==> config.mk <==
export PLATFORM = ihp-sg13g2
export DESIGN_NAME = ov7670_capture
export DESIGN_NICKNAME = d
export VERILOG_FILES = /design/src/rtl/ov7670_capture_pkg.sv /design/src/rtl/ov7670_capture_color_proc.sv /design/src/rtl/ov7670_capture.sv
export SDC_FILE = /design/constraint.sdc
export NUM_CORES = 1
export LEC_CHECK = 0
export BUFFER_PORTS_ARGS = -buffer_cell sg13g2_buf_2
export CAP_MARGIN = 20
export CORE_ASPECT_RATIO = 0.75
export CORE_MARGIN = 20
export CORE_UTILIZATION = 53
export DETAILED_ROUTE_END_ITERATION = 6
export PLACE_DENSITY = 0.74
export SLEW_MARGIN = 30
export SYNTH_ARGS = -nofsm -noshare
export SYNTH_HDL_FRONTEND = slang
export SYNTH_SLANG_ARGS = --single-unit
==> constraint.sdc <==
create_clock -name clk -period 2.5 [get_ports clk]
set_input_delay 0.25 -clock clk [delete_from_list [all_inputs] [get_ports clk]]
set_output_delay 0.25 -clock clk [all_outputs]
set_load 0.05 [all_outputs]
==> src/rtl/ov7670_capture_pkg.sv <==
// Shared image geometry, buffer widths, colour threshold and test-bar palette
// for the OV7670 capture path and the display side.
package ov7670_capture_pkg;

  localparam int c_img_cols     = 80;
  localparam int c_img_rows     = 60;
  localparam int c_nb_img_pxls  = 13;
  localparam int c_nb_buf_red   = 4;
  localparam int c_nb_buf_green = 4;
  localparam int c_nb_buf_blue  = 4;
  localparam int c_nb_buf       = c_nb_buf_red + c_nb_buf_green + c_nb_buf_blue;

  localparam int c_img_pxls = c_img_cols * c_img_rows;
  localparam int c_cam_cols = 2 * c_img_cols;
  localparam int c_cam_rows = 2 * c_img_rows;

  localparam logic [3:0] c_thresh = 4'd8;

  typedef struct packed {
    logic       rgbmode;
    logic       testmode;
    logic [2:0] rgbfilter;
  } mode_t;

  // Vertical colour bars, 16 frame columns wide each.
  function automatic logic [c_nb_buf-1:0] bar_color(input logic [2:0] idx);
    case (idx)
      3'd0:    bar_color = 12'hFFF;
      3'd1:    bar_color = 12'hF00;
      3'd2:    bar_color = 12'h0F0;
      3'd3:    bar_color = 12'h00F;
      default: bar_color = 12'h000;
    endcase
  endfunction

  function automatic logic [7:0] sat_inc8(input logic [7:0] v);
    return (v == 8'hFF) ? v : v + 8'd1;
  endfunction

endpackage

==> src/rtl/ov7670_capture_color_proc.sv <==
// Combinational pixel formatter: RGB444/YUV packing, per-channel colour
// filter and colour-bar test pattern.
module color_proc
  import ov7670_capture_pkg::*;
(
  input  logic                i_mode_rgb,
  input  logic                i_mode_test,
  input  logic [2:0]          i_filter,
  input  logic [7:0]          i_byte1,
  input  logic [7:0]          i_byte2,
  input  logic [6:0]          i_col,
  output logic [c_nb_buf-1:0] o_pixel
);

  logic [c_nb_buf-1:0] w_raw;
  logic [2:0]          w_chan_ok;

  assign w_raw = {i_byte1[3:0], i_byte2};

  // Channel gi: 2 = R, 1 = G, 0 = B, matching the {R,G,B} filter bits.
  genvar gi;
  generate
    for (gi = 0; gi < 3; gi++) begin : g_chan
      assign w_chan_ok[gi] = i_filter[gi] ? (w_raw[gi*4 +: 4] >= c_thresh)
                                          : (w_raw[gi*4 +: 4] <  c_thresh);
    end
  endgenerate

  always_comb begin
    o_pixel = '0;
    if (i_mode_test) begin
      o_pixel = bar_color(i_col[6:4]);
    end else if (!i_mode_rgb) begin
      o_pixel = {{(c_nb_buf-8){1'b0}}, i_byte1};
    end else if (i_filter == 3'b000 || (&w_chan_ok)) begin
      o_pixel = w_raw;
    end
  end

endmodule

==> src/rtl/ov7670_capture.sv <==
// OV7670 pixel-bus capture: synchronises the camera bus into clk, decimates
// 160x120 by 2 and emits frame-buffer writes plus an end-of-frame pulse.
module ov7670_capture
  import ov7670_capture_pkg::*;
(
  input  logic                     clk,
  input  logic                     rst,
  input  logic                     ov7670_pclk,
  input  logic                     ov7670_vsync,
  input  logic                     ov7670_href,
  input  logic [7:0]               ov7670_d,
  input  logic                     rgbmode,
  input  logic                     testmode,
  input  logic [2:0]               rgbfilter,
  output logic                     frame_we,
  output logic [c_nb_img_pxls-1:0] frame_addr,
  output logic [c_nb_buf-1:0]      frame_pixel,
  output logic                     frame_done
);

  localparam logic [1:0] ST_WAIT_VS = 2'd0;
  localparam logic [1:0] ST_VBLANK  = 2'd1;
  localparam logic [1:0] ST_ACTIVE  = 2'd2;

  localparam logic [7:0]               c_col_lim  = 8'(c_cam_cols);
  localparam logic [7:0]               c_row_lim  = 8'(c_cam_rows);
  localparam logic [c_nb_img_pxls-1:0] c_addr_lim = c_nb_img_pxls'(c_img_pxls);

  logic [10:0]              r_sync1, r_sync2;
  logic                     r_pclk3, r_href3;
  logic [1:0]               r_state;
  mode_t                    r_mode;
  logic                     r_phase;
  logic [7:0]               r_byte1;
  logic [7:0]               r_col, r_row;
  logic [c_nb_img_pxls-1:0] r_wr_addr;
  logic                     r_wrote;
  logic                     r_we;
  logic [c_nb_img_pxls-1:0] r_addr;
  logic [c_nb_buf-1:0]      r_pixel;
  logic                     r_done;

  logic                w_pclk_rise, w_vsync, w_href, w_href_fall, w_take;
  logic [7:0]          w_d;
  logic [c_nb_buf-1:0] w_pixel;

  assign w_pclk_rise = r_sync2[10] & ~r_pclk3;
  assign w_vsync     = r_sync2[9];
  assign w_href      = r_sync2[8];
  assign w_d         = r_sync2[7:0];
  assign w_href_fall = r_href3 & ~w_href;

  // Second byte of an even/even pixel inside the camera window, buffer not full.
  assign w_take = (r_state == ST_ACTIVE) && !w_vsync && w_pclk_rise && w_href &&
                  r_phase && !r_col[0] && !r_row[0] &&
                  (r_col < c_col_lim) && (r_row < c_row_lim) &&
                  (r_wr_addr < c_addr_lim);

  color_proc u_color_proc (
    .i_mode_rgb  (r_mode.rgbmode),
    .i_mode_test (r_mode.testmode),
    .i_filter    (r_mode.rgbfilter),
    .i_byte1     (r_byte1),
    .i_byte2     (w_d),
    .i_col       (r_col[7:1]),
    .o_pixel     (w_pixel)
  );

  always_ff @(posedge clk) begin
    if (rst) begin
      r_sync1   <= '0;
      r_sync2   <= '0;
      r_pclk3   <= 1'b0;
      r_href3   <= 1'b0;
      r_state   <= ST_WAIT_VS;
      r_mode    <= '0;
      r_phase   <= 1'b0;
      r_byte1   <= '0;
      r_col     <= '0;
      r_row     <= '0;
      r_wr_addr <= '0;
      r_wrote   <= 1'b0;
      r_we      <= 1'b0;
      r_addr    <= '0;
      r_pixel   <= '0;
      r_done    <= 1'b0;
    end else begin
      r_sync1 <= {ov7670_pclk, ov7670_vsync, ov7670_href, ov7670_d};
      r_sync2 <= r_sync1;
      r_pclk3 <= r_sync2[10];
      r_href3 <= r_sync2[8];
      r_we    <= 1'b0;
      r_done  <= 1'b0;

      case (r_state)
        ST_WAIT_VS: begin
          if (w_vsync) r_state <= ST_VBLANK;
        end
        ST_VBLANK: begin
          r_row     <= '0;
          r_col     <= '0;
          r_phase   <= 1'b0;
          r_wr_addr <= '0;
          r_wrote   <= 1'b0;
          if (!w_vsync) begin
            r_state          <= ST_ACTIVE;
            r_mode.rgbmode   <= rgbmode;
            r_mode.testmode  <= testmode;
            r_mode.rgbfilter <= rgbfilter;
          end
        end
        ST_ACTIVE: begin
          if (w_vsync) begin
            r_state <= ST_VBLANK;
            r_done  <= r_wrote;
            r_row   <= '0;
            r_col   <= '0;
            r_phase <= 1'b0;
          end else begin
            if (!w_href) r_phase <= 1'b0;
            if (w_href_fall) begin
              r_col <= '0;
              r_row <= sat_inc8(r_row);
            end
            if (w_pclk_rise && w_href) begin
              r_phase <= ~r_phase;
              if (!r_phase) r_byte1 <= w_d;
              else          r_col   <= sat_inc8(r_col);
            end
            if (w_take) begin
              r_we      <= 1'b1;
              r_addr    <= r_wr_addr;
              r_pixel   <= w_pixel;
              r_wr_addr <= r_wr_addr + 1'b1;
              r_wrote   <= 1'b1;
            end
          end
        end
        default: r_state <= ST_WAIT_VS;
      endcase
    end
  end

  assign frame_we    = r_we;
  assign frame_addr  = r_addr;
  assign frame_pixel = r_pixel;
  assign frame_done  = r_done;

endmodule

==> impl_metrics.py, run 1 <==
metrics = {
    "sta": {
        "worstMarginPinSlew_ns": 0.3802,
        "min_period_over_period": 0.6934,
        "slew-limit-headroom": 0.8484,
        "fin_crit_ns": 1.734,
        "drv_fanout": 1,
        "finalHoldViolCount": 0,
        "rsz0062_at_grt": "false",
        "fin_ws_ns": 0.7664,
        "fin_skew_ns": 0.007541,
        "setup_violations": 0,
        "timing.final.max_slew_violations": 0,
        "whs_ns": 0.1007,
        "tns_ns": 0,
        "max_freq_mhz": 576.8,
    },
    "synth": {
        "yosys_warnings": 1,
        "synth_ff_type": "dfrbpq_1",
        "synthesis.area_um2": 8809,
        "synth_xor_area_frac": 0.006591,
        "synth.avg_cell_area_um2": 16.34,
        "synth_compound_area_frac": 0.1532,
        "yosysSeqAreaShare": 0.5394,
        "synth-seq-cells": 97,
        "syn_inst": 539,
        "synth.distinct_cells": 35,
        "synth-simple-area-share": 0.2307,
        "synth_mux_area_frac": 0.002060,
        "synth_comb_area_leader": "simple AND/OR/NAND/NOR gates",
    },
    "worst_setup_path": {
        "startpoint_type": "register",
        "path_max_fanout": 8,
        "cp-end-kind": "register",
        "path_class": "register to register",
        "cp.arrival_ns": 1.90,
        "critPathRequiredTime_ns": 2.67,
    },
    "min_path": {
        "min_path_type": "input pin to register",
    },
    "clock_network": {
        "cts_setup_buffers": 0,
        "cts_tree": "done",
        "clock-sinks": 97,
        "cts_buffer_depth": 2,
        "cts_resized": 0,
        "cts-root-buf": "buf_8",
        "clk_pin_slew_worst_paths_ns": 0.03,
        "cts_hold_buf": 0,
        "cts_buffers": 17,
        "cts_max_level": 4,
        "clk_latency_ns": 0.30,
    },
    "die": {
        "taps": 0,
        "io_pins": 45,
        "num_rows": 28,
        "die_width_um": 188.9,
        "die_h_um": 151.7,
        "die_area_um2": 28640,
        "start_util": 0.5611,
        "core_region_area_um2": 15700,
    },
    "finish": {
        "area_delta_synth_final_pct": 18.83,
        "drive_above_1_share": 0.1001,
        "fin_nets": 704,
        "fin_util": 0.6668,
        "diodes": 0,
    },
    "global_routing": {
        "antenna_found_initial": 0,
        "grt_max_degree": 17,
        "grt-ovfl-total": 0,
        "grt_pass1_wl_mm": 24.74,
        "track_usage": 0.07251,
        "grt_pass1_vias": 4078,
    },
    "pwr": {
        "ir_worst_vdd_v": 0.004558,
        "power.total_w": 0.003657,
        "p_per_area_nw_per_um2": 349.4,
        "p_leak_nw": 379.0,
    },
    "detailed_routing": {
        "drtPass1Iterations": 4,
        "via_count": 4032,
        "wl_mm": 15.07,
        "post-route-drc-count": 0,
        "via_per_inst": 5.768,
        "ant_nets": 0,
        "wl_per_cell_um": 21.56,
        "drtIter0Drc": 297,
    },
    "placed_design": {
        "gp_congestion": 0.4870,
        "pre_cts_ws_ns": 0.7716,
        "hpwl_mm": 11.37,
        "io_buffers": 44,
    },
    "run": {
        "cap_violations": 0,
    },
    "run_status": {
        "status": "complete, but fails checks",
        "violations": "max-fanout violations",
    },
}
==> report_power, final <==
part	switching (W)	total (W)	internal (W)
combinational	0.0000561	0.0000810	0.0000248
sequential	0.00000733	0.00213	0.00212
clock	0.000472	0.00145	0.000975
==> state kept, by name, summed over array words and instances, names as in the netlist, 2 cells and up <==
register	cells
frame_pixel	12
r_mode	5
r_row	8
r_state	2
r_byte1	8
frame_addr	13
r_col	8
r_sync1	11
r_sync2	11
r_wr_addr	13
==> stage by stage <==
stage / instances / instance area [um^2]
2_1_floorplan: 635 / 9506
3_3_place_gp: 667 / 9636
3_5_place_dp: 667 / 9636
4_1_cts: 699 / 10470
5_1_grt: 699 / 10470
6_report: 699 / 10470
==> path summary, 6_finish.rpt <==
check | startpoint | end | slack (ns) | depth (start not counted)
max | r_sync2[10] | frame_addr[4] | 0.77 | 7
min | ov7670_d[4] | r_sync1[4] | 0.10 | 2
max reg2reg | r_sync2[10] | frame_addr[4] | 0.77 | 7
min reg2reg | r_sync1[10] | r_sync2[10] | 0.26 | 1
==> Yosys cell counts (5+ instances only) <==
cell type,count,area [um^2]
a21oi_1,74,671.3
nand2_1,66,479.0
nand4_1,10,108.9
buf_8,7,165.1
buf_1,22,159.7
inv_1,18,97.98
or2_1,6,54.43
or3_1,5,63.50
buf_2,12,108.9
nor3_1,12,108.9
nor4_1,5,54.43
nor2_1,26,188.7
nor2b_1,35,317.5
and2_1,30,272.2
o21ai_1,61,553.4
nand3_1,19,172.4
dfrbpq_1,97,4752
==> worst max-delay path: stages (launching register included) <==
cell and delay, ns:
dfrbpq_1 0.18, nor2b_2 0.18, nand4_1 0.34, nor3_2 0.32, buf_1 0.23, buf_1 0.19, nand2_1 0.09, a21oi_1 0.07
==> routing by layer <==
metal / wire length (um) / share of wire / global-route usage
Metal5: 0 / 0 / 0
Metal4: 464 / 0.031 / 0.0004616
Metal3: 6620 / 0.44 / 0.1188
Metal2: 7985 / 0.53 / 0.1771
==> cells in the final DEF (no fill, tap or decap), types with 5 or more instances in the layout <==
cell type | Yosys | final
dfrbpq_1 | 97 | 97
tiehi | 1 | 97
a21oi_1 | 74 | 74
nand2_1 | 66 | 66
o21ai_1 | 61 | 61
buf_2 | 12 | 44
nor2b_1 | 35 | 35
inv_1 | 18 | 33
buf_1 | 22 | 31
and2_1 | 30 | 30
nor2_1 | 26 | 26
nand3_1 | 19 | 19
buf_16 | 1 | 16
nor3_1 | 12 | 12
nand4_1 | 10 | 10
or2_1 | 6 | 6
or3_1 | 5 | 5
nor4_1 | 5 | 5
==> cell type report <==
type / instances / area, um^2
multi-input combinational: 380 / 3458
timing repair buffer: 75 / 624.2
fill: 787 / 5231
tie: 97 / 704.0
clock buffer: 17 / 749.3
clock inverter: 15 / 81.65
inverter: 18 / 97.98
sequential: 97 / 4752
==> cells by family after synthesis <==
logic type / after synthesis
other: 1
AOI/OAI and AO/OA: 144
xor gates and xnor gates: 4
DFF: 97
buffers and inverters: 61
muxes: 1
and+or+nand+nor: 231
Power figures use the tool's default switching activity.
==> inputs of run 2 (changes only) <==
Settings changed: ABC_AREA from default to 1, PLACE_DENSITY 0.74 to 0.75.
Clock period 2.5 ns to 1.6 ns, I/O delays scaled along.
==> impl_metrics.py, run 2 <==
metrics = {
    "synth": {
        "synth_top_area_cell": "dfrbpq_1",
        "post-synth-top-count-cell": "dfrbpq_1",
        "yosys_warnings": 1,
        "synth_ff_type": "dfrbpq_1",
        "synthesis.area_um2": 7983,
        "synth.avg_cell_area_um2": 16.60,
        "syn_inst": 481,
        "synth_area_leaders": "dfrbpq_1, a21oi_1, o21ai_1",
        "synth_common_cells": "dfrbpq_1, a21oi_1, o21ai_1, nand2_1, inv_1",
        "yosys.area.top_type_share": 0.5953,
        "synth.distinct_cells": 25,
        "synth-seq-cells": 97,
        "yosysSeqAreaShare": 0.5953,
    },
    "global_routing": {
        "grt-ovfl-total": 0,
        "grt_pass1_wl_mm": 21.95,
        "track_usage": 0.07091,
        "grt_max_degree": 17,
        "antenna_found_initial": 0,
        "grt_pass1_vias": 3629,
    },
    "worst_setup_path": {
        "cp_slowest_stage_delay_ns": 0.23,
        "worst-r2r-cell-count": 7,
        "cp-end-kind": "register",
        "path_class": "register to register",
        "critPathLaunch": "r_wr_addr[1]",
        "reg2reg_from": "r_wr_addr[1]",
        "crit_top_cell": "nor3_2",
        "critPathRequiredTime_ns": 1.76,
        "cpMaxStageDelayCell": "nand4_1",
        "path_max_fanout": 5,
        "worstReg2RegEnd": "r_wr_addr[12]",
        "cp.arrival_ns": 1.61,
        "cp_cell_sequence": "nand2_1 -> nor3_2 -> nand4_1 -> nor3_2 -> nand3_1 -> o21ai_1 -> nor2b_1",
        "crit_end": "r_wr_addr[12]",
        "startpoint_type": "register",
        "regToRegSetupSlack_ns": 0.15,
    },
    "detailed_routing": {
        "via_per_inst": 5.220,
        "post-route-drc-count": 0,
        "via_count": 3513,
        "drtIter0Drc": 170,
        "wl_mm": 13.78,
        "drtPass1Iterations": 4,
        "wl_per_cell_um": 20.47,
        "ant_nets": 0,
    },
    "sta": {
        "max_freq_mhz": 689.7,
        "fin_ws_ns": 0.1501,
        "setup_violations": 0,
        "min_period_over_period": 0.9062,
        "rsz0062_at_grt": "true",
        "fin_crit_ns": 1.450,
        "slew-limit-headroom": 0.8607,
        "whs_ns": 0.01687,
        "fin_skew_ns": 0.003800,
        "worstMarginPinSlew_ns": 0.3493,
        "drv_fanout": 1,
        "timing.final.max_slew_violations": 0,
        "finalHoldViolCount": 0,
    },
    "pwr": {
        "power_frac_comb": 0.024,
        "p_per_area_nw_per_um2": 568.5,
        "power_frac_clock": 0.396,
        "ir_worst_vdd_v": 0.01117,
        "internal-power_w": 0.004891,
        "p_leak_nw": 318.7,
        "switching_share": 0.1479,
        "seqPwrFrac": 0.579,
        "p_switching_w": 0.0008488,
    },
    "placed_design": {
        "placed_cells": 636,
        "hpwl_mm": 10.47,
        "pre_cts_ws_ns": 0.1340,
        "io_buffers": 44,
        "gp_congestion": 0.4857,
    },
    "run_status": {
        "violations": "max-fanout violations",
        "status": "complete, but fails checks",
    },
    "finish": {
        "multi_input_area_um2": 2752,
        "fin_nets": 678,
        "fin_util": 0.7011,
        "area_delta_synth_final_pct": 26.48,
        "diodes": 0,
        "drive_above_1_share": 0.1159,
        "seqCellArea_um2": 4752,
        "fill_cells": 700,
        "fin_cells": 673,
        "mostFrequentLayoutCells": "dfrbpq_1, tiehi, a21oi_1",
    },
    "die": {
        "die_width_um": 181.7,
        "taps": 0,
        "core_region_area_um2": 14400,
        "die_h_um": 146.3,
        "die_area_um2": 26580,
        "io_pins": 45,
        "num_rows": 27,
        "start_util": 0.5543,
    },
    "clock_network": {
        "cts_buffer_depth": 2,
        "cts-root-buf": "buf_8",
        "cts_buffers": 17,
        "clk_latency_ns": 0.30,
        "cts_tree": "done",
        "cts_max_level": 4,
        "clock-sinks": 97,
        "clk_pin_slew_worst_paths_ns": 0.03,
    },
    "min_path": {
        "min_path_type": "input pin to register",
    },
    "run": {
        "cap_violations": 0,
    },
}
[run 2: cell count changes after synthesis, sizes merged, moves of 4 or more]
cell,change
inv,+36
and2,-30
buf,-23
nand2,-9
nand4,-9
a22oi,+8
nand3,-8
nor2,+7
nor2b,-7
or2,-6
nor4,-5
or3,-5
a21oi,-4
[run 2: worst min-delay path by stage]
| stage | from | depth (start not counted) | end | slack (ns) |
|---|---|---|---|---|
| 3_5_place_dp | r_sync1[9] | 1 | r_sync2[9] | 0.25 |
| 5_1_grt | ov7670_vsync | 2 | r_sync1[9] | 0.002 |
| 3_3_place_gp | r_sync1[1] | 1 | r_sync2[1] | 0.25 |
| 4_1_cts | ov7670_d[0] | 2 | r_sync1[0] | 0.002 |
| 6_report | ov7670_vsync | 2 | r_sync1[9] | 0.02 |
| 2_1_floorplan | r_sync1[0] | 1 | r_sync2[0] | 0.25 |
[run 2: repair_timing]
action,in CTS,in global routing
endpoints found under the setup margin,0,9
hold buffers,0,5
setup buffers,0,0
endpoints found under the hold margin,0,5
resized for setup,0,2
[run 2: cells by family after synthesis]
group	Yosys count	synth area share
DFF	97	0.5953
xor gates and xnor gates	5	0.009091
and+or+nand+nor	159	0.1668
AOI/OAI and AO/OA	145	0.1684
other	1	0.0009091
buffers and inverters	74	0.05955
[run 2: stage by stage]
stage	setup TNS [ns]	cell area [um^2]	total power [W]
after floorplan	0	8680	0.003440
after global placement	0	9179	0.003481
after detailed placement	0	9179	0.003484
after CTS	0	10010	0.005758
after global routing	-0.01107	10100	0.005883
final	0	10100	0.005741
[run 2: routing by layer]
layer | wire length (um) | GRT usage | vias up
Metal1 | - | - | 1933
Metal4 | 191 | 0 | 2
Metal5 | 4 | 0 | -
Metal3 | 6315 | 0.1169 | 39
Metal2 | 7267 | 0.1734 | 1539
[run 2: power groups by stage]
stage          Clock [W]  Sequential [W]  Combinational (W)
2_1_floorplan          0         0.00335          0.0000886
3_3_place_gp           0         0.00336           0.000126
3_5_place_dp           0         0.00336           0.000128
4_1_cts          0.00230         0.00333           0.000129
5_1_grt          0.00240         0.00333           0.000159
6_report         0.00227         0.00333           0.000140
[run 2: critical path: cells and delay by family, from the launching register on]
| family | cells | cell delay [ns] |
|---|---|---|
| and+or+nand+nor | 6 | 0.99 |
| DFF | 1 | 0.22 |
| AOI/OAI and AO/OA | 1 | 0.11 |
[run 2: final cells by class]
class	count	area share
clock buffers	17	0.07421
clock inverters	15	0.008086
inverters	54	0.02929
multi-input cells	309	0.2726
flip-flops and latches	97	0.4706
tie cells	97	0.06972
repair buffers	84	0.07547
